<file path="src/rtl/cpu_sequencer_if.sv">
`default_nettype none
// ============================================================================
//  Module      : cpu_sequencer_if
//  Description : Bundle of the memory bus and datapath control signals that
//                connect the CPU sequencer to memory and the register-file /
//                ALU datapath.
//                master : the sequencer (drives strobes, address, status)
//                slave  : memory + datapath side (drives start_pc, mem_rdata,
//                         dp_out)
//  Ports       : start_pc[7:0], mem_rdata[15:0], dp_out[15:0]  (into master)
//                mem_addr[7:0], mem_rd, mem_wr, rnum[2:0], vsel[1:0],
//                write, loada, loadb, loadc, loads, asel, bsel,
//                alu_op[1:0], shift[1:0], sximm8[15:0], sximm5[15:0],
//                pc[7:0], halted, illegal                  (out of master)
//  Revision    : 1.0  initial release
// ============================================================================
interface cpu_sequencer_if;
   logic [7:0]  start_pc;
   logic [15:0] mem_rdata;
   logic [15:0] dp_out;
   logic [7:0]  mem_addr;
   logic        mem_rd;
   logic        mem_wr;
   logic [2:0]  rnum;
   logic [1:0]  vsel;
   logic        write;
   logic        loada;
   logic        loadb;
   logic        loadc;
   logic        loads;
   logic        asel;
   logic        bsel;
   logic [1:0]  alu_op;
   logic [1:0]  shift;
   logic [15:0] sximm8;
   logic [15:0] sximm5;
   logic [7:0]  pc;
   logic        halted;
   logic        illegal;

   modport master (
      input  start_pc, mem_rdata, dp_out,
      output mem_addr, mem_rd, mem_wr, rnum, vsel, write, loada, loadb,
             loadc, loads, asel, bsel, alu_op, shift, sximm8, sximm5, pc,
             halted, illegal
   );

   modport slave (
      output start_pc, mem_rdata, dp_out,
      input  mem_addr, mem_rd, mem_wr, rnum, vsel, write, loada, loadb,
             loadc, loads, asel, bsel, alu_op, shift, sximm8, sximm5, pc,
             halted, illegal
   );
endinterface
`default_nettype wire

</file>
<file path="src/rtl/cpu_sequencer.sv">
`default_nettype none
// ============================================================================
//  Module      : cpu_sequencer
//  Description : Fetch/decode/execute controller for the 16-bit simple RISC
//                CPU. Owns the program counter and instruction register,
//                shares the single-port 256x16 memory between instruction
//                fetch and LDR/STR, and sequences the datapath strobes one
//                state per cycle until HALT retires.
//  Ports       : clk  - rising-edge clock
//                rst  - asynchronous active-high reset
//                bus  - cpu_sequencer_if.master (memory bus, datapath
//                       strobes, immediates, pc and status flags)
//  Revision    : 1.0  initial release
// ============================================================================
module cpu_sequencer (
   input  logic                  clk,
   input  logic                  rst,
   cpu_sequencer_if.master       bus
);

   typedef enum logic [3:0] {
      S_RST    = 4'd0,
      S_FETCH  = 4'd1,
      S_LOADIR = 4'd2,
      S_DECODE = 4'd3,
      S_WRIMM  = 4'd4,
      S_RDA    = 4'd5,
      S_RDB    = 4'd6,
      S_EXEC   = 4'd7,
      S_WB     = 4'd8,
      S_MEM    = 4'd9,
      S_WBM    = 4'd10,
      S_ADDR   = 4'd11,
      S_RDD    = 4'd12,
      S_PASS   = 4'd13,
      S_STORE  = 4'd14,
      S_HALT   = 4'd15
   } state_t;

   state_t      r_state;
   state_t      w_next;
   logic [7:0]  r_pc;
   logic [15:0] r_ir;
   logic [7:0]  r_dar;
   logic        r_illegal;

   // Instruction fields
   logic [2:0] w_opc;
   logic [1:0] w_op;
   logic [2:0] w_rn;
   logic [2:0] w_rd;
   logic [2:0] w_rm;
   logic [1:0] w_sh;

   assign w_opc = r_ir[15:13];
   assign w_op  = r_ir[12:11];
   assign w_rn  = r_ir[10:8];
   assign w_rd  = r_ir[7:5];
   assign w_sh  = r_ir[4:3];
   assign w_rm  = r_ir[2:0];

   // Instruction class decode
   logic w_is_movi, w_is_movr, w_is_alu, w_is_cmp, w_is_mvn;
   logic w_is_ldr, w_is_str, w_is_halt, w_is_bad;

   assign w_is_movi = (w_opc == 3'b110) && (w_op == 2'b10);
   assign w_is_movr = (w_opc == 3'b110) && (w_op == 2'b00);
   assign w_is_alu  = (w_opc == 3'b101);
   assign w_is_cmp  = w_is_alu && (w_op == 2'b01);
   assign w_is_mvn  = w_is_alu && (w_op == 2'b11);
   assign w_is_ldr  = (w_opc == 3'b011) && (w_op == 2'b00);
   assign w_is_str  = (w_opc == 3'b100) && (w_op == 2'b00);
   assign w_is_halt = (w_opc == 3'b111);
   assign w_is_bad  = !(w_is_movi || w_is_movr || w_is_alu ||
                        w_is_ldr  || w_is_str  || w_is_halt);

   // Only the low byte of the datapath C register forms an address
   logic w_unused_dp_hi;
   assign w_unused_dp_hi = ^bus.dp_out[15:8];

   // ------------------------------------------------------------------
   // State and architectural registers
   // ------------------------------------------------------------------
   always_ff @(posedge clk or posedge rst) begin
      if (rst) begin
         r_state   <= S_RST;
         r_pc      <= 8'h00;
         r_ir      <= 16'h0000;
         r_dar     <= 8'h00;
         r_illegal <= 1'b0;
      end else begin
         r_state <= w_next;
         case (r_state)
            S_RST:    r_pc <= bus.start_pc;
            S_LOADIR: begin
               r_ir <= bus.mem_rdata;
               r_pc <= r_pc + 8'd1;
            end
            S_DECODE: if (w_is_bad) r_illegal <= 1'b1;
            S_ADDR:   r_dar <= bus.dp_out[7:0];
            default:  ;
         endcase
      end
   end

   // ------------------------------------------------------------------
   // Next state and Moore control decode
   // ------------------------------------------------------------------
   logic [7:0] w_mem_addr;
   logic       w_mem_rd, w_mem_wr, w_write, w_loada, w_loadb, w_loadc;
   logic       w_loads, w_asel, w_bsel, w_halted;
   logic [2:0] w_rnum;
   logic [1:0] w_vsel, w_alu_op, w_shift;

   always_comb begin
      w_next     = r_state;
      w_mem_addr = r_pc;
      w_mem_rd   = 1'b0;
      w_mem_wr   = 1'b0;
      w_rnum     = 3'd0;
      w_vsel     = 2'b00;
      w_write    = 1'b0;
      w_loada    = 1'b0;
      w_loadb    = 1'b0;
      w_loadc    = 1'b0;
      w_loads    = 1'b0;
      w_asel     = 1'b0;
      w_bsel     = 1'b0;
      w_alu_op   = 2'b00;
      w_shift    = 2'b00;
      w_halted   = 1'b0;

      case (r_state)
         S_RST:    w_next = S_FETCH;
         S_FETCH: begin
            w_mem_rd = 1'b1;
            w_next   = S_LOADIR;
         end
         S_LOADIR: w_next = S_DECODE;
         S_DECODE: begin
            if (w_is_movi)                          w_next = S_WRIMM;
            else if (w_is_movr || w_is_mvn)         w_next = S_RDB;
            else if (w_is_alu || w_is_ldr || w_is_str) w_next = S_RDA;
            else                                    w_next = S_HALT; // HALT or illegal
         end
         S_WRIMM: begin
            w_rnum  = w_rn;
            w_vsel  = 2'b01;
            w_write = 1'b1;
            w_next  = S_FETCH;
         end
         S_RDA: begin
            w_rnum  = w_rn;
            w_loada = 1'b1;
            w_next  = (w_is_ldr || w_is_str) ? S_EXEC : S_RDB;
         end
         S_RDB: begin
            w_rnum  = w_rm;
            w_loadb = 1'b1;
            w_next  = S_EXEC;
         end
         S_EXEC: begin
            w_shift = w_sh;
            if (w_is_ldr || w_is_str) begin
               // Effective address = Rn + sximm5
               w_bsel   = 1'b1;
               w_alu_op = 2'b00;
               w_loadc  = 1'b1;
            end else begin
               // MOV-reg reuses ADD with A forced to zero
               w_alu_op = w_op;
               w_asel   = w_is_movr || w_is_mvn;
               if (w_is_cmp) w_loads = 1'b1;
               else          w_loadc = 1'b1;
            end
            if (w_is_cmp)      w_next = S_FETCH;
            else if (w_is_ldr) w_next = S_MEM;
            else if (w_is_str) w_next = S_ADDR;
            else               w_next = S_WB;
         end
         S_WB: begin
            w_rnum  = w_rd;
            w_vsel  = 2'b00;
            w_write = 1'b1;
            w_next  = S_FETCH;
         end
         S_MEM: begin
            w_mem_addr = bus.dp_out[7:0];
            w_mem_rd   = 1'b1;
            w_next     = S_WBM;
         end
         S_WBM: begin
            w_rnum  = w_rd;
            w_vsel  = 2'b10;
            w_write = 1'b1;
            w_next  = S_FETCH;
         end
         S_ADDR:   w_next = S_RDD;
         S_RDD: begin
            w_rnum  = w_rd;
            w_loadb = 1'b1;
            w_next  = S_PASS;
         end
         S_PASS: begin
            // Route Rd through the ALU so C holds the store data
            w_asel   = 1'b1;
            w_loadc  = 1'b1;
            w_alu_op = 2'b00;
            w_shift  = 2'b00;
            w_next   = S_STORE;
         end
         S_STORE: begin
            w_mem_addr = r_dar;
            w_mem_wr   = 1'b1;
            w_next     = S_FETCH;
         end
         S_HALT: begin
            w_halted = 1'b1;
            w_next   = S_HALT;
         end
         default: w_next = S_HALT;
      endcase
   end

   assign bus.mem_addr = w_mem_addr;
   assign bus.mem_rd   = w_mem_rd;
   assign bus.mem_wr   = w_mem_wr;
   assign bus.rnum     = w_rnum;
   assign bus.vsel     = w_vsel;
   assign bus.write    = w_write;
   assign bus.loada    = w_loada;
   assign bus.loadb    = w_loadb;
   assign bus.loadc    = w_loadc;
   assign bus.loads    = w_loads;
   assign bus.asel     = w_asel;
   assign bus.bsel     = w_bsel;
   assign bus.alu_op   = w_alu_op;
   assign bus.shift    = w_shift;
   assign bus.sximm8   = {{8{r_ir[7]}}, r_ir[7:0]};
   assign bus.sximm5   = {{11{r_ir[4]}}, r_ir[4:0]};
   assign bus.pc       = r_pc;
   assign bus.halted   = w_halted;
   assign bus.illegal  = r_illegal;

endmodule
`default_nettype wire

</file>
<file path="src/flat_wrapper.sv">
// flat-port wrapper written by rule: the top's interface ports become plain ports
module cpu_sequencer_flat 
  (clk, rst, bus_start_pc, bus_mem_rdata, bus_dp_out, bus_mem_addr, bus_mem_rd, bus_mem_wr, bus_rnum, bus_vsel, bus_write, bus_loada, bus_loadb, bus_loadc, bus_loads, bus_asel, bus_bsel, bus_alu_op, bus_shift, bus_sximm8, bus_sximm5, bus_pc, bus_halted, bus_illegal);
  cpu_sequencer_if bus_i ();
  input  logic clk;
  input  logic rst;
  input wire logic [$bits(bus_i.start_pc)-1:0] bus_start_pc;
  input wire logic [$bits(bus_i.mem_rdata)-1:0] bus_mem_rdata;
  input wire logic [$bits(bus_i.dp_out)-1:0] bus_dp_out;
  output wire logic [$bits(bus_i.mem_addr)-1:0] bus_mem_addr;
  output wire logic [$bits(bus_i.mem_rd)-1:0] bus_mem_rd;
  output wire logic [$bits(bus_i.mem_wr)-1:0] bus_mem_wr;
  output wire logic [$bits(bus_i.rnum)-1:0] bus_rnum;
  output wire logic [$bits(bus_i.vsel)-1:0] bus_vsel;
  output wire logic [$bits(bus_i.write)-1:0] bus_write;
  output wire logic [$bits(bus_i.loada)-1:0] bus_loada;
  output wire logic [$bits(bus_i.loadb)-1:0] bus_loadb;
  output wire logic [$bits(bus_i.loadc)-1:0] bus_loadc;
  output wire logic [$bits(bus_i.loads)-1:0] bus_loads;
  output wire logic [$bits(bus_i.asel)-1:0] bus_asel;
  output wire logic [$bits(bus_i.bsel)-1:0] bus_bsel;
  output wire logic [$bits(bus_i.alu_op)-1:0] bus_alu_op;
  output wire logic [$bits(bus_i.shift)-1:0] bus_shift;
  output wire logic [$bits(bus_i.sximm8)-1:0] bus_sximm8;
  output wire logic [$bits(bus_i.sximm5)-1:0] bus_sximm5;
  output wire logic [$bits(bus_i.pc)-1:0] bus_pc;
  output wire logic [$bits(bus_i.halted)-1:0] bus_halted;
  output wire logic [$bits(bus_i.illegal)-1:0] bus_illegal;
  assign bus_i.start_pc = bus_start_pc;
  assign bus_i.mem_rdata = bus_mem_rdata;
  assign bus_i.dp_out = bus_dp_out;
  assign bus_mem_addr = bus_i.mem_addr;
  assign bus_mem_rd = bus_i.mem_rd;
  assign bus_mem_wr = bus_i.mem_wr;
  assign bus_rnum = bus_i.rnum;
  assign bus_vsel = bus_i.vsel;
  assign bus_write = bus_i.write;
  assign bus_loada = bus_i.loada;
  assign bus_loadb = bus_i.loadb;
  assign bus_loadc = bus_i.loadc;
  assign bus_loads = bus_i.loads;
  assign bus_asel = bus_i.asel;
  assign bus_bsel = bus_i.bsel;
  assign bus_alu_op = bus_i.alu_op;
  assign bus_shift = bus_i.shift;
  assign bus_sximm8 = bus_i.sximm8;
  assign bus_sximm5 = bus_i.sximm5;
  assign bus_pc = bus_i.pc;
  assign bus_halted = bus_i.halted;
  assign bus_illegal = bus_i.illegal;
  cpu_sequencer u_core (.clk(clk), .rst(rst), .bus(bus_i));
endmodule
</file>
<file path="config.mk">
export PLATFORM = ihp-sg13g2
export DESIGN_NAME = cpu_sequencer_flat
export DESIGN_NICKNAME = d
export VERILOG_FILES = /design/src/rtl/cpu_sequencer_if.sv /design/src/rtl/cpu_sequencer.sv /design/src/flat_wrapper.sv
export SDC_FILE = /design/constraint.sdc
export NUM_CORES = 1
export LEC_CHECK = 0
export BUFFER_PORTS_ARGS = -buffer_cell sg13g2_buf_1
export CORE_ASPECT_RATIO = 0.7
export CORE_MARGIN = 20
export CORE_UTILIZATION = 53
export CTS_CLUSTER_DIAMETER = 40
export DETAILED_ROUTE_END_ITERATION = 8
export HOLD_SLACK_MARGIN = 0.15
export PLACE_DENSITY = 0.87
export SLEW_MARGIN = 40
export SYNTH_ARGS = -nofsm -noshare
export SYNTH_HDL_FRONTEND = slang
export SYNTH_SLANG_ARGS = --single-unit
export TNS_END_PERCENT = 1
</file>
<file path="constraint.sdc">
create_clock -name clk -period 3.15 [get_ports clk]
set_clock_uncertainty 0.2 [all_clocks]
set_input_delay 0.4725 -clock clk [delete_from_list [all_inputs] [get_ports clk]]
set_output_delay 0.4725 -clock clk [all_outputs]
set_load 0.01 [all_outputs]
</file>
<file path="ihp-sg13g2_excerpts/config.mk">
# Excerpt of ihp-sg13g2/config.mk
# The design's config.mk overrides what is set with ?=.
export DONT_USE_CELLS += \
sg13g2_lgcp_1 \
sg13g2_sighold \
sg13g2_slgcp_1 \
sg13g2_dfrbp_2
export IO_PLACER_V ?= Metal2
export IO_PLACER_H ?= Metal3
export CORE_MARGIN ?= 17.5
export PLACE_DENSITY ?= 0.65
export MIN_ROUTING_LAYER    ?= Metal2
export MAX_ROUTING_LAYER    ?= Metal5
</file>
<file path="ihp-sg13g2_excerpts/tech.lef">
# Excerpt of ihp-sg13g2/lef/sg13g2_tech.lef
LAYER Metal1
  TYPE ROUTING ;
  DIRECTION HORIZONTAL ;
  PITCH 0.42 ;
  WIDTH 0.16 ;
END Metal1
LAYER Metal2
  TYPE ROUTING ;
  DIRECTION VERTICAL ;
  PITCH 0.48 ;
  WIDTH 0.20 ;
END Metal2
LAYER Metal3
  TYPE ROUTING ;
  DIRECTION HORIZONTAL ;
  PITCH 0.42 ;
  WIDTH 0.20 ;
END Metal3
LAYER Metal4
  TYPE ROUTING ;
  DIRECTION VERTICAL ;
  PITCH 0.48 ;
  WIDTH 0.20 ;
END Metal4
LAYER Metal5
  TYPE ROUTING ;
  DIRECTION HORIZONTAL ;
  PITCH 0.42 ;
  WIDTH 0.20 ;
END Metal5
# Excerpt of ihp-sg13g2/lef/sg13g2_stdcell.lef
SITE CoreSite
  CLASS CORE ;
  SIZE 0.48 BY 3.78 ;
END CoreSite
</file>
<file path="ihp-sg13g2_excerpts/setRC.tcl">
# Excerpt of ihp-sg13g2/setRC.tcl
# kohm/um and pF/um, for estimates until the routed wires are extracted.
set_layer_rc -layer Metal2 -resistance 2.53519E-03 -capacitance 1.69121E-04
set_layer_rc -layer Metal3 -resistance 1.54329E-03 -capacitance 1.82832E-04
set_layer_rc -layer Metal4 -resistance 6.31424E-04 -capacitance 1.66454E-04
set_layer_rc -layer Metal5 -resistance 6.84051E-04 -capacitance 8.57431E-05
set_wire_rc -signal -resistance 2.07259E-03 -capacitance 1.73072E-04
set_wire_rc -clock -resistance 2.48603E-03 -capacitance 1.44812E-04
</file>
<file path="ihp-sg13g2_excerpts/cells.lib">
/* An excerpt, not the whole library; the values are those that the flow read. It holds, for a
   selection of cell families, the type with the most total area after synthesis of run 1. Some
   cells of the worst setup path after synthesis of run 1 are included. Delay tables are given for
   some arcs of that path, cut to the rows and columns near its slews and loads. Further tables are
   examples, with their first few index points only. Other cells, attributes and tables are omitted.
   */
/* ihp-sg13g2/lib/sg13g2_stdcell_typ_1p20V_25C.lib */
library (sg13g2_stdcell_typ_1p20V_25C) {
  delay_model : table_lookup;
  capacitive_load_unit (1,pf);
  leakage_power_unit : "1pW";
  time_unit : "1ns";
  voltage_unit : "1V";
  input_threshold_pct_fall : 50;
  input_threshold_pct_rise : 50;
  nom_temperature : 25;
  nom_voltage : 1.2;
  output_threshold_pct_fall : 50;
  output_threshold_pct_rise : 50;
  slew_lower_threshold_pct_fall : 20;
  slew_lower_threshold_pct_rise : 20;
  slew_upper_threshold_pct_fall : 80;
  slew_upper_threshold_pct_rise : 80;
  operating_conditions (sg13g2_stdcell_typ_1p20V_25C) {
    process : 1;
    temperature : 25;
    voltage : 1.2;
  }
  power_lut_template (POWER_7x7ds1) {
    variable_1 : input_transition_time;
    variable_2 : total_output_net_capacitance;
  }
  lu_table_template (TIMING_DELAY_7x7ds1) {
    variable_1 : input_net_transition;
    variable_2 : total_output_net_capacitance;
  }
  power_lut_template (passive_POWER_7x1ds1) {
    variable_1 : input_transition_time;
  }
  cell (sg13g2_buf_1) {
    area : 7.2576;
    cell_leakage_power : 110.317;
    pin (X) {
      direction : "output";
      function : "A";
      max_capacitance : 0.3;
    }
    pin (A) {
      direction : "input";
      capacitance : 0.00226339;
    }
  }
  cell (sg13g2_buf_2) {
    area : 9.072;
    pin (X) {
      direction : "output";
      function : "A";
      max_capacitance : 0.6;
      timing () {
        related_pin : "A";
        timing_sense : positive_unate;
        timing_type : combinational;
        cell_rise (TIMING_DELAY_7x7ds1) {
          index_1 ("0.0186, 0.0966");
          index_2 ("0.001, 0.0468, 0.078");
          values ( \
            "0.0560683, 0.126202, 0.169967", \
            "0.0935084, 0.164723, 0.20844" \
          );
        }
      }
    }
    pin (A) {
      direction : "input";
      capacitance : 0.00261926;
    }
  }
  cell (sg13g2_dfrbpq_1) {
    area : 48.9888;
    cell_leakage_power : 510.516;
    pin (Q) {
      direction : "output";
      function : "IQ";
      max_capacitance : 0.3;
      timing () {
        related_pin : "CLK";
        timing_sense : non_unate;
        timing_type : rising_edge;
        cell_rise (TIMING_DELAY_7x7ds1) {
          index_1 ("0.0186, 0.0966, 0.174");
          index_2 ("0.001, 0.0234, 0.039");
          values ( \
            "0.156312, 0.221556, 0.264872", \
            "0.193883, 0.259702, 0.303134", \
            "0.219552, 0.28525, 0.328671" \
          );
        }
      }
    }
    pin (CLK) {
      direction : "input";
      capacitance : 0.00276968;
      internal_power () {
        rise_power (passive_POWER_7x1ds1) {
          index_1 ("0.0186, 0.0966, 0.174");
          values ( \
            "0.0110468, 0.0106605, 0.0106869" \
          );
        }
      }
    }
    pin (D) {
      direction : "input";
      capacitance : 0.00141962;
    }
    pin (RESET_B) {
      direction : "input";
      capacitance : 0.00508666;
    }
    ff (IQ,IQN) {
      clear : "RESET_B'";
      clocked_on : "CLK";
      next_state : "D";
    }
  }
  cell (sg13g2_mux2_1) {
    area : 18.144;
    cell_leakage_power : 246.339;
    pin (X) {
      direction : "output";
      function : "(!S*A0)+(S*A1)";
      max_capacitance : 0.3;
      internal_power () {
        related_pin : "S";
        rise_power (POWER_7x7ds1) {
          index_1 ("0.0186, 0.0966");
          index_2 ("0.001, 0.0234, 0.039");
          values ( \
            "0.00907677, 0.00945737, 0.00948487", \
            "0.00898543, 0.00934673, 0.00940513" \
          );
        }
      }
    }
    pin (A0) {
      direction : "input";
      capacitance : 0.00278055;
    }
    pin (A1) {
      direction : "input";
      capacitance : 0.00288461;
    }
    pin (S) {
      direction : "input";
      capacitance : 0.00505031;
    }
  }
  cell (sg13g2_nand2_1) {
    area : 7.2576;
    pin (Y) {
      direction : "output";
      function : "!(A*B)";
      max_capacitance : 0.3;
      timing () {
        related_pin : "B";
        timing_sense : negative_unate;
        timing_type : combinational;
        cell_fall (TIMING_DELAY_7x7ds1) {
          index_1 ("0.0186, 0.0966, 0.174");
          index_2 ("0.001, 0.0234, 0.039");
          values ( \
            "0.0350609, 0.128175, 0.191859", \
            "0.0596944, 0.16506, 0.229528", \
            "0.0739712, 0.196359, 0.264002" \
          );
        }
      }
    }
    pin (A) {
      direction : "input";
      capacitance : 0.00288593;
    }
    pin (B) {
      direction : "input";
      capacitance : 0.00297812;
    }
  }
  cell (sg13g2_nand2b_1) {
    area : 9.072;
    pin (Y) {
      direction : "output";
      function : "!(!A_N*B)";
      max_capacitance : 0.3;
      timing () {
        related_pin : "B";
        timing_sense : negative_unate;
        timing_type : combinational;
        cell_fall (TIMING_DELAY_7x7ds1) {
          index_1 ("0.0186, 0.0966, 0.174");
          index_2 ("0.001, 0.0234");
          values ( \
            "0.0378554, 0.132506", \
            "0.0611691, 0.167966", \
            "0.0754259, 0.198831" \
          );
        }
      }
    }
    pin (A_N) {
      direction : "input";
      capacitance : 0.00224218;
    }
    pin (B) {
      direction : "input";
      capacitance : 0.00302537;
    }
  }
  cell (sg13g2_nor2_2) {
    area : 10.8864;
    pin (Y) {
      direction : "output";
      function : "!(A+B)";
      max_capacitance : 0.3;
      timing () {
        related_pin : "A";
        timing_sense : negative_unate;
        timing_type : combinational;
        cell_rise (TIMING_DELAY_7x7ds1) {
          index_1 ("0.0186, 0.0966, 0.174");
          index_2 ("0.001, 0.0234, 0.039");
          values ( \
            "0.0393946, 0.106203, 0.15156", \
            "0.0627281, 0.136898, 0.183051", \
            "0.0745904, 0.16073, 0.209575" \
          );
        }
      }
    }
    pin (A) {
      direction : "input";
      capacitance : 0.00580332;
    }
    pin (B) {
      direction : "input";
      capacitance : 0.00560432;
    }
  }
  cell (sg13g2_o21ai_1) {
    area : 9.072;
    cell_leakage_power : 126.64;
    pin (Y) {
      direction : "output";
      function : "!((A1+A2)*B1)";
      max_capacitance : 0.3;
    }
    pin (A1) {
      direction : "input";
      capacitance : 0.00337155;
    }
    pin (A2) {
      direction : "input";
      capacitance : 0.0033406;
    }
    pin (B1) {
      direction : "input";
      capacitance : 0.00320963;
    }
  }
}
</file>
* The excerpt's cells in the synthesized netlist of run 1
** Cells by type
- dfrbpq_1 :: count 37, area of all instances 1812.6 µm²
- mux2_1 :: count 25, area of all instances 453.6 µm²
- buf_1 :: count 37, area of all instances 268.5 µm²
- o21ai_1 :: count 21, area of all instances 190.5 µm²
- nand2_1 :: count 25, area of all instances 181.4 µm²
- nand2b_1 :: count 18, area of all instances 163.3 µm²
- nor2_2 :: count 3, area of all instances 32.7 µm²
- buf_2 :: count 3, area of all instances 27.2 µm²
- types not in the excerpt (18) :: count 103, area of all instances 950.3 µm²
- all cells :: count 272, area of all instances 4080.1 µm²

* Slew, load and delay along the worst setup path after synthesis of run 1
OpenSTA, ideal clock, no wires.
** Launch
- Path kind :: reg-to-output
- Clock arrival at the launching flip-flop :: 0.0000 ns
** Arcs
- dfrbpq_1 :: arc CLK to Q, transitions rise to rise, input transition 0.0000 ns, fanout 1, load 0.0027 pF, arc delay 0.1522 ns
- buf_2 :: arc A to X, transitions rise to rise, input transition 0.0235 ns, fanout 9, load 0.0308 pF, arc delay 0.1042 ns
- nand2b_1 :: arc B to Y, transitions rise to fall, input transition 0.0731 ns, fanout 4, load 0.0148 pF, arc delay 0.1178 ns
- nor2_2 :: arc A to Y, transitions fall to rise, input transition 0.1008 ns, fanout 10, load 0.0382 pF, arc delay 0.1821 ns
- nor2_1 :: arc A to Y, transitions rise to fall, input transition 0.1756 ns, fanout 8, load 0.0229 pF, arc delay 0.1570 ns
- nand2_1 :: arc B to Y, transitions fall to rise, input transition 0.1115 ns, fanout 1, load 0.0031 pF, arc delay 0.0628 ns
- nand2_1 :: arc B to Y, transitions rise to fall, input transition 0.0444 ns, fanout 1, load 0.0100 pF, arc delay 0.0823 ns
** End of the path
- Arrival :: 0.8584 ns
- Data required time :: 2.4775 ns
- Path slack :: 1.6191 ns

==> results of run 1 <==
[flip-flops by register name, indices dropped and copies added (netlist names)]
register,cells
u_core.bus.illegal,1
u_core.r_ir,16
u_core.r_dar,8
u_core.r_state,4
u_core.bus.pc,8
[report_power, final]
part | total, mW | switching, mW | internal, mW
clock | 0.219 | 0.111 | 0.107
sequential | 1.09 | 0.137 | 0.954
combinational | 1.12 | 0.583 | 0.539
total | 2.43 | 0.831 | 1.60
[synth_stat cells (all sizes together)]
library cell	n
a21o	2
a21oi	17
a221oi	2
a22oi	13
and2	7
and4	1
buf	42
dfrbpq	37
inv	11
mux2	25
nand2	27
nand2b	18
nand3	9
nand3b	3
nand4	3
nor2	20
nor2b	4
nor3	6
nor4	1
o21ai	21
or2	3
[cell type report]
type | count | share of cell area (%)
clock buffers | 9 | 2.57
clock inverters | 3 | 0.321
inverters | 11 | 1.18
multi-input cells | 182 | 37.0
flip-flops and latches | 37 | 35.6
repair buffers | 141 | 23.3
[worst max-delay path, stage by stage, from the launching register on]
cell	delay [ns]
dfrbpq_1	0.20
buf_1	0.18
buf_1	0.21
nand2_2	0.18
nor2_1	0.18
and2_1	0.13
buf_1	0.10
[kinds of logic after synthesis]
group	after synthesis	synth area share, %
simple gates	102	21.8
compound gates	55	13.2
buf+inv	53	9.43
flops	37	44.4
mux	25	11.1
[routing by layer]
metal	vias up	track usage, %
Metal2	944	20.6
Metal3	49	12.0
Metal4	3	0.0882
Metal1	1156	-
Metal5	-	0
[through the flow]
stage / power [mW] / hold WS, ns
2_1_floorplan: 1.78 / 0.0891
3_3_place_gp: 2.05 / 0.0770
3_5_place_dp: 2.08 / 0.0807
4_1_cts: 2.43 / 0.152
5_1_grt: 2.57 / 0.163
6_report: 2.43 / 0.146
[placed cells by master, fill, tap and decap left out]
master / Yosys / layout
and4_1: 1 / 1
nor4_1: 1 / 1
nor2_1: 17 / 17
nor2_2: 3 / 3
and2_1: 7 / 7
mux2_1: 25 / 25
nand2_1: 25 / 25
buf_1: 37 / 123
or2_1: 3 / 3
nand2b_1: 18 / 18
nand2_2: 2 / 2
inv_1: 11 / 14
nand3_1: 9 / 9
dfrbpq_1: 37 / 37
a221oi_1: 2 / 2
a22oi_1: 13 / 13
buf_4: 2 / 9
o21ai_1: 21 / 21
nor2b_1: 4 / 4
nand3b_1: 3 / 3
nor3_1: 5 / 5
nor3_2: 1 / 1
nand4_1: 3 / 3
a21o_1: 2 / 2
a21oi_1: 17 / 17
dlygate4sd3_1: 0 / 18
[worst max path at each step]
stage	from	to	slack, ns
2_1_floorplan	u_core.r_state[1]$_DFF_PP0_	bus_mem_addr[0]	1.62
3_3_place_gp	u_core.r_state[1]$_DFF_PP0_	bus_alu_op[1]	1.37
3_5_place_dp	u_core.r_state[1]$_DFF_PP0_	bus_shift[1]	1.34
4_1_cts	u_core.r_state[1]$_DFF_PP0_	bus_shift[1]	1.08
5_1_grt	u_core.r_state[1]$_DFF_PP0_	bus_shift[1]	0.95
6_report	u_core.r_state[1]$_DFF_PP0_	bus_shift[0]	1.07
==> impl_metrics.env, run 1 <==
export IMPL_postCtsHoldBufs=18
export IMPL_max_freq_mhz=481
export IMPL_gp_congestion=0.598
export IMPL_dp_cells=353
export IMPL_dieArea_um2=16400
export IMPL_min_from="u_core.r_ir[1]$_DFFE_PP0P_"
export IMPL_track_usage_pct=7.85
export IMPL_leakagePower_nw=159
export IMPL_maxCapViolations=0
export IMPL_dr_max_layer_used="Metal5"
export IMPL_nWellTaps=0
export IMPL_metal2_length_um=5130
export IMPL_crit_type="flop to primary output"
export IMPL_antenna_found_initial=0
export IMPL_rr_startpoint="u_core.r_state[3]$_DFF_PP0_"
export IMPL_cp_start_kind="flop"
export IMPL_vias=2152
export IMPL_insertion_delay_ns=0.23
export IMPL_synth_warnings=1
export IMPL_ys_ff_latch=37
export IMPL_utilization_pct=71.5
export IMPL_synthTopCellsByArea="dfrbpq_1 (44%), mux2_1 (11%), buf_1 (6.6%)"
export IMPL_drt_iter0_drc=126
export IMPL_drc=0
export IMPL_drtAntennaViolNets=0
export IMPL_dp_hpwl_um=7430
export IMPL_syn_inst=272
export IMPL_fill_cells=341
export IMPL_holdPathStages=1
export IMPL_max_slew_margin_rel_pct=89.6
export IMPL_crit_path_max_fanout=8
export IMPL_rows=18
export IMPL_worstRegToRegCells=8
export IMPL_avgSynthCellArea_um2=15.0
export IMPL_clock_sinks=37
export IMPL_final_hold_viol_count=0
export IMPL_wl_um=9430
export IMPL_synthesis_area_um2=4080
export IMPL_portBuffers=101
export IMPL_setup_slack_ns=1.07
export IMPL_r2r_end="u_core.bus.pc[2]$_DFFE_PP0P_"
export IMPL_vias_per_cell=5.62
export IMPL_period_needed_ns=2.08
export IMPL_grt_max_degree=9
export IMPL_dp_worst_setup_slack_ns=1.34
export IMPL_grt_ovfl_total=0
export IMPL_cts_max_level=3
export IMPL_synth_nets=314
export IMPL_drv_fanout=0
export IMPL_wl_metal3_um=4120
export IMPL_initial_core_util_pct=57.3
export IMPL_wl_metal4_um=158
export IMPL_clk_pin_slew_ns=0.04
export IMPL_clock_path_buffers=2
export IMPL_fp_coreArea_um2=7120
export IMPL_nets=424
export IMPL_grt_pass1_vias=2159
export IMPL_status="completed"
export IMPL_ir_drop_uv=3920
export IMPL_finalCritPeriodShare_pct=66.1
export IMPL_fp_dieW_um=145
export IMPL_ios=110
export IMPL_final_max_slew_viol_count=0
export IMPL_r2r_setup_slack_ns=1.50
export IMPL_drive_gt1_share_pct=3.92
export IMPL_seq_area_frac_synth_pct=44.4
export IMPL_synth_distinct_cells=26
export IMPL_grt_setup_unrepaired="no"
export IMPL_insertedDiodeCount=0
export IMPL_worst_pin_slew_ns=0.260
export IMPL_stdcell_count=383
export IMPL_wl_per_cell_um=24.6
export IMPL_placed_cell_area_um2=4650
export IMPL_arrival_ns=1.41
export IMPL_setup_viol_count_final=0
export IMPL_fin_area_um2=5090
export IMPL_multi_input_area_um2=1880
export IMPL_cp_required_ns=2.48
export IMPL_cts_setup_buffers=0
export IMPL_cts_repair_resized=0
export IMPL_area_growth_synth_to_final_pct=24.7
export IMPL_cts_buffers=9
export IMPL_end_kind="primary output"
export IMPL_firstDrtPassIters=4
export IMPL_die_h_um=113
export IMPL_regArea_um2=1810
export IMPL_cts_root_buf="buf_4"
export IMPL_synth_top_area_share_pct=44.4
export IMPL_min_path_type="flop to flop"
export IMPL_whs_endpoint="u_core.r_ir[1]$_DFFE_PP0P_"
export IMPL_grt_pass1_wl_um=14200
export IMPL_synth_area_leader_cell="dfrbpq_1"
export IMPL_cts_tree="done"
export IMPL_tns_ns=0
export IMPL_powerDensity_nw_per_um2=478
Note: power is estimated with default switching activity, not from simulation.
==> run 2: changes to the inputs <==
CORE_UTILIZATION = 49   (was 53)
PLACE_DENSITY = 0.81   (was 0.87)
clock period = 2.1 ns   (was 3.15 ns; I/O delays follow)
==> run 2 against run 1 <==
Critical path depth unchanged. Register-to-register slack worse by 1.2 ns. Non-clock buffer count increased by 31. First-iteration DRC count is 13% higher. Hold slack improved by 0.0029 ns. Cell area rose by 9.8%. Routed wire length up 8.2%. Combinational power up 53%. Global-route usage is essentially flat. Largest cell class unchanged.
==> impl_metrics.env, run 2 (same netlist as run 1, synthesis figures left out) <==
export IMPL_status="completed"
export IMPL_drt_iter0_drc=143
export IMPL_final_max_slew_viol_count=0
export IMPL_worst_pin_slew_ns=0.281
export IMPL_drv_fanout=0
export IMPL_max_freq_mhz=554
export IMPL_whs_ns=0.149
export IMPL_rows=19
export IMPL_nets=455
export IMPL_final_cell_mix="buf_1 (124), dlygate4sd3_1 (48), dfrbpq_1 (37)"
export IMPL_grt_busiest_layer="Metal2"
export IMPL_min_from="u_core.r_ir[2]$_DFFE_PP0P_"
export IMPL_grt_max_degree=9
export IMPL_cts_root_buf="buf_4"
export IMPL_crit_path_max_fanout=7
export IMPL_grt_pass1_vias=2287
export IMPL_largest_reg_flops=16
export IMPL_leakagePower_nw=178
export IMPL_r2r_setup_slack_ns=0.30
export IMPL_drc=0
export IMPL_clock_path_buffers=2
export IMPL_die_h_um=116
export IMPL_wl_per_cell_um=24.6
export IMPL_metal4_usage_pct=0.183
export IMPL_dieArea_um2=17300
export IMPL_holdPathStages=1
export IMPL_placed_cell_area_um2=4660
export IMPL_grt_pass1_wl_um=15200
export IMPL_period_needed_ns=1.81
export IMPL_maxCapViolations=0
export IMPL_finalCritPeriodShare_pct=86.0
export IMPL_gp_congestion=0.507
export IMPL_fin_area_um2=5590
export IMPL_gr_usage_metal2_pct=21.3
export IMPL_cts_tree="done"
export IMPL_dp_hpwl_um=7410
export IMPL_worstRegToRegCells=6
export IMPL_ir_drop_uv=7390
export IMPL_grt_setup_unrepaired="no"
export IMPL_utilization_pct=71.7
export IMPL_antenna_found_initial=0
export IMPL_wl_um=10200
export IMPL_cts_max_level=3
export IMPL_drive_gt1_share_pct=3.62
export IMPL_regMostFlops="u_core.r_ir"
export IMPL_track_usage_pct=7.88
export IMPL_cts_buffers=9
export IMPL_fp_dieW_um=149
export IMPL_whs_endpoint="u_core.r_ir[2]$_DFFE_PP0P_"
export IMPL_initial_core_util_pct=52.4
export IMPL_drtAntennaViolNets=0
export IMPL_multi_input_area_um2=1880
export IMPL_fp_coreArea_um2=7790
export IMPL_regArea_um2=1810
export IMPL_end_kind="primary output"
export IMPL_powerDensity_nw_per_um2=660
export IMPL_grt_ovfl_total=0
export IMPL_area_growth_synth_to_final_pct=36.9
export IMPL_min_path_type="flop to flop"
export IMPL_max_slew_margin_rel_pct=88.8
export IMPL_ios=110
export IMPL_portBuffers=101
export IMPL_clk_pin_slew_ns=0.04
export IMPL_insertion_delay_ns=0.23
export IMPL_firstDrtPassIters=4
export IMPL_cp_required_ns=1.58
export IMPL_nWellTaps=0
export IMPL_setup_viol_count_final=0
export IMPL_fill_cells=363
export IMPL_clock_sinks=37
export IMPL_layout_commonest_cell="buf_1"
export IMPL_vias_per_cell=5.57
export IMPL_cp_start_kind="flop"
export IMPL_vias=2305
export IMPL_use_metal3_pct=11.2
export IMPL_arrival_ns=1.29
export IMPL_rr_startpoint="u_core.r_state[3]$_DFF_PP0_"
export IMPL_crit_type="flop to primary output"
export IMPL_tns_ns=0
export IMPL_insertedDiodeCount=0
export IMPL_final_hold_viol_count=0
export IMPL_r2r_end="u_core.r_ir[0]$_DFFE_PP0P_"
export IMPL_cts_repair_resized=0
[run 2: metal layers]
layer | vias up | share of wire [%] | wire length, um
Metal3 | 40 | 40 | 4060
Metal4 | 2 | 2.5 | 253
Metal2 | 1049 | 58 | 5880
Metal5 | - | 0.11 | 11
Metal1 | 1214 | - | -
[run 2: worst max path at each step]
stage,start,to,slack (ns),cells after the start
after floorplan,rst,u_core.bus.illegal$_DFFE_PP0P_,0.73,1
after global placement,u_core.r_state[2]$_DFF_PP0_,bus_rnum[2],0.56,6
after detailed placement,u_core.r_state[2]$_DFF_PP0_,bus_rnum[0],0.54,6
after CTS,u_core.r_state[2]$_DFF_PP0_,bus_rnum[0],0.29,6
after global routing,u_core.r_state[2]$_DFF_PP0_,bus_rnum[0],0.16,6
final,u_core.r_state[2]$_DFF_PP0_,bus_rnum[0],0.29,6
[run 2: metrics by stage]
stage / setup WS (ns) / instances / total power, mW
global route: 0.155 / 414 / 3.90
detailed placement: 0.539 / 354 / 3.12
global placement: 0.564 / 354 / 3.09
CTS: 0.286 / 414 / 3.68
finish: 0.295 / 414 / 3.69
floorplan: 0.727 / 272 / 2.68
[run 2: area by class of cell]
| class | count | share of cell area, % |
|---|---|---|
| clock inverter | 3 | 0.292 |
| sequential | 37 | 32.4 |
| multi-input combinational | 182 | 33.7 |
| clock buffer | 9 | 2.34 |
| timing repair buffer | 172 | 30.1 |
| inverter | 11 | 1.07 |
[run 2: power breakdown]
part | total, mW | internal [mW] | switching (mW)
clock network | 0.326 | 0.161 | 0.165
registers | 1.65 | 1.43 | 0.218
logic | 1.71 | 0.848 | 0.864
total | 3.69 | 2.44 | 1.25
[run 2: what timing repair did]
| action | in CTS | in global routing |
|---|---|---|
| setup buffers | 0 | 0 |
| hold buffers | 48 | 0 |
| hold endpoints to repair | 35 | 0 |
[run 2: critical path: stages (launching register included)]
cell and delay (ns):
dfrbpq_1 0.22, buf_1 0.17, nand2b_1 0.21, nor2_1 0.12, inv_1 0.12, o21ai_1 0.11
buf_1 0.12
==> run 3: changes to the inputs <==
ABC_AREA = 1   (was unset)
CORE_MARGIN = 24   (was 20)
PLACE_DENSITY = 0.82   (was 0.81)
==> run 3 against run 2 <==
Critical path depth increased by 2. Hold slack about the same. Non-clock buffer count decreased by 2. Clock power about the same. Flip-flop and latch count unchanged. Critical path type unchanged. Cell area decreased by 1.8%. Routed wire length increased by 8.3%. Register-to-register slack got worse by 0.06 ns. Sequential power about the same. Die area increased by 11%. Clock-buffer cell count unchanged. Highest routed layer is now Metal4. Combinational power about the same.
==> impl_metrics.env, run 3 <==
export IMPL_synth_top_area_share_pct=45.7
export IMPL_track_usage_pct=7.96
export IMPL_min_from="u_core.r_ir[2]$_DFFE_PP0P_"
export IMPL_clock_sinks=37
export IMPL_min_path_type="flop to flop"
export IMPL_utilization_pct=71.1
export IMPL_r2r_setup_slack_ns=0.24
export IMPL_portBuffers=101
export IMPL_grt_ovfl_total=0
export IMPL_area_growth_synth_to_final_pct=38.2
export IMPL_slowest_stage="dfrbpq_1"
export IMPL_gp_congestion=0.592
export IMPL_arrival_ns=1.39
export IMPL_critPathMaxStageDelay_ns=0.28
export IMPL_synthesis_area_um2=3970
export IMPL_r2r_end="u_core.r_ir[1]$_DFFE_PP0P_"
export IMPL_whs_endpoint="u_core.r_ir[2]$_DFFE_PP0P_"
export IMPL_synthTopCellsByArea="dfrbpq_1 (46%), mux2_1 (8.2%), nand2_1 (7.3%)"
export IMPL_grt_setup_unrepaired="no"
export IMPL_yosys_area_share_simple_pct=20.5
export IMPL_synth_comb_area_leader="simple AND/OR/NAND/NOR gates"
export IMPL_yosysMostFrequentCell="nand2_1"
export IMPL_insertedDiodeCount=0
export IMPL_placed_cell_area_um2=4440
export IMPL_ir_drop_uv=6400
export IMPL_stdcell_count=417
export IMPL_nets=458
export IMPL_worst_pin_slew_ns=0.243
export IMPL_cp_start_kind="flop"
export IMPL_crit_path_max_fanout=8
export IMPL_ios=110
export IMPL_firstDrtPassIters=4
export IMPL_largest_reg_flops=16
export IMPL_finalCritPeriodShare_pct=90.9
export IMPL_cts_root_buf="buf_4"
export IMPL_cts_buffers=9
export IMPL_synth_nets=314
export IMPL_synthXorXnorAreaFrac_pct=0
export IMPL_max_slew_margin_rel_pct=90.3
export IMPL_dp_hpwl_um=7900
export IMPL_period_needed_ns=1.91
export IMPL_cp_required_ns=1.58
export IMPL_rr_startpoint="u_core.r_state[0]$_DFF_PP0_"
export IMPL_vias=2311
export IMPL_status="completed"
export IMPL_wl_per_cell_um=26.5
export IMPL_fill_cells=377
export IMPL_ys_ff_latch=37
export IMPL_cts_max_level=3
export IMPL_dieArea_um2=19200
export IMPL_fin_area_um2=5490
export IMPL_total_power_mw=3.68
export IMPL_powerDensity_nw_per_um2=671
export IMPL_final_hold_viol_count=0
export IMPL_grt_pass1_vias=2396
export IMPL_avgSynthCellArea_um2=14.6
export IMPL_final_cell_mix="buf_1 (115), dlygate4sd3_1 (55), nand2_1 (40)"
export IMPL_nWellTaps=0
export IMPL_worstPathCellList="inv_1, nor2_1, inv_1, nor2_2, buf_1, a22oi_1, o21ai_1, buf_1"
export IMPL_seq_area_frac_synth_pct=45.7
export IMPL_max_freq_mhz=524
export IMPL_setup_slack_ns=0.191
export IMPL_synth_commonest_cells="nand2_1 (40), dfrbpq_1 (37), buf_1 (32)"
export IMPL_fp_dieW_um=156
export IMPL_rows=19
export IMPL_antenna_found_initial=0
export IMPL_tns_ns=0
export IMPL_final_max_slew_viol_count=0
export IMPL_leakagePower_nw=178
export IMPL_maxCapViolations=0
export IMPL_synth_distinct_cells=26
export IMPL_layout_commonest_cell="buf_1"
export IMPL_synth_compound_area_share_pct=11.3
export IMPL_drtAntennaViolNets=0
export IMPL_whs_ns=0.149
export IMPL_dp_worst_setup_slack_ns=0.498
export IMPL_muxShareOfSynthArea_pct=8.23
export IMPL_clock_path_buffers=2
export IMPL_drive_gt1_share_pct=4.56
export IMPL_insertion_delay_ns=0.23
export IMPL_regMostFlops="u_core.r_ir"
export IMPL_grt_pass1_wl_um=16900
export IMPL_initial_core_util_pct=51.4
export IMPL_wl_um=11000
export IMPL_drc=0
export IMPL_startpoint="u_core.r_state[0]$_DFF_PP0_"
export IMPL_syn_inst=272
export IMPL_grt_max_degree=9
export IMPL_fp_coreArea_um2=7720
export IMPL_dp_cells=350
export IMPL_end_kind="primary output"
export IMPL_ys_flop_type="dfrbpq_1"
export IMPL_vias_per_cell=5.54
export IMPL_drv_fanout=0
export IMPL_holdPathStages=1
export IMPL_setup_viol_count_final=0
export IMPL_synth_warnings=1
export IMPL_synth_area_leader_cell="dfrbpq_1"
export IMPL_worstRegToRegCells=6
export IMPL_drt_iter0_drc=183
export IMPL_crit_type="flop to primary output"
export IMPL_die_h_um=123
export IMPL_cts_tree="done"
export IMPL_clk_pin_slew_ns=0.04
==> run 3: changes by cell type after synthesis, sizes merged, moves of 5 or more <==
cell,delta
buf,-5
nand2,+14
and2,-7
mux2,-7
nand2b,-15
a21oi,-5
nor2,+10
inv,+23
==> run 3: logic make-up (layout without fill, tap and decap cells) <==
family                 count (synthesis)  count (layout)
and+or+nand+nor                      100             100
buffers and inverters                 71             216
AOI/OAI and AO/OA                     46              46
DFF                                   37              37
muxes                                 18              18
==> run 3: metal layers <==
| layer | track usage [%] | routed length (um) |
|---|---|---|
| Metal2 | 21.0 | 5820 |
| Metal3 | 11.9 | 4590 |
| Metal4 | 0 | 630 |
| Metal5 | 0 | 0 |
==> run 3: what timing repair did <==
item	in CTS	in global routing
hold endpoints to repair	33	0
hold buffers	55	0
gates resized for setup	0	0
setup buffers	0	0
==> run 3: area by class of cell <==
type / count / area (um2) / share of cell area (%)
flip-flops and latches: 37 / 1810 / 33.0
repair buffers: 170 / 1730 / 31.6
clock inverters: 3 / 16.3 / 0.298
multi-input cells: 164 / 1590 / 29.0
inverters: 34 / 205 / 3.74
clock buffers: 9 / 131 / 2.38
==> run 3: worst max-delay path by stage <==
stage                                 end  slack [ns]  depth (start not counted)
after floorplan           bus_mem_addr[0]        0.69                          8
after global placement    bus_mem_addr[4]        0.55                          8
after detailed placement  bus_mem_addr[1]        0.50                          8
after CTS                 bus_mem_addr[1]        0.25                          8
after global routing      bus_mem_addr[3]        0.08                          8
final                     bus_mem_addr[1]        0.19                          8
==> run 3: power breakdown <==
group          internal (mW)  switching [mW]
Sequential              1.44           0.195
Combinational          0.844           0.875
Clock                  0.161           0.165
Total                   2.45            1.23
==> run 3: worst max-delay path, delay by kind of cell, from the launching register on <==
| family | cells | cell delay, ns |
|---|---|---|
| buffers and inverters | 4 | 0.54 |
| flip-flops | 1 | 0.28 |
| AO/OA/AOI/OAI | 2 | 0.18 |
| AND/OR/NAND/NOR | 2 | 0.16 |
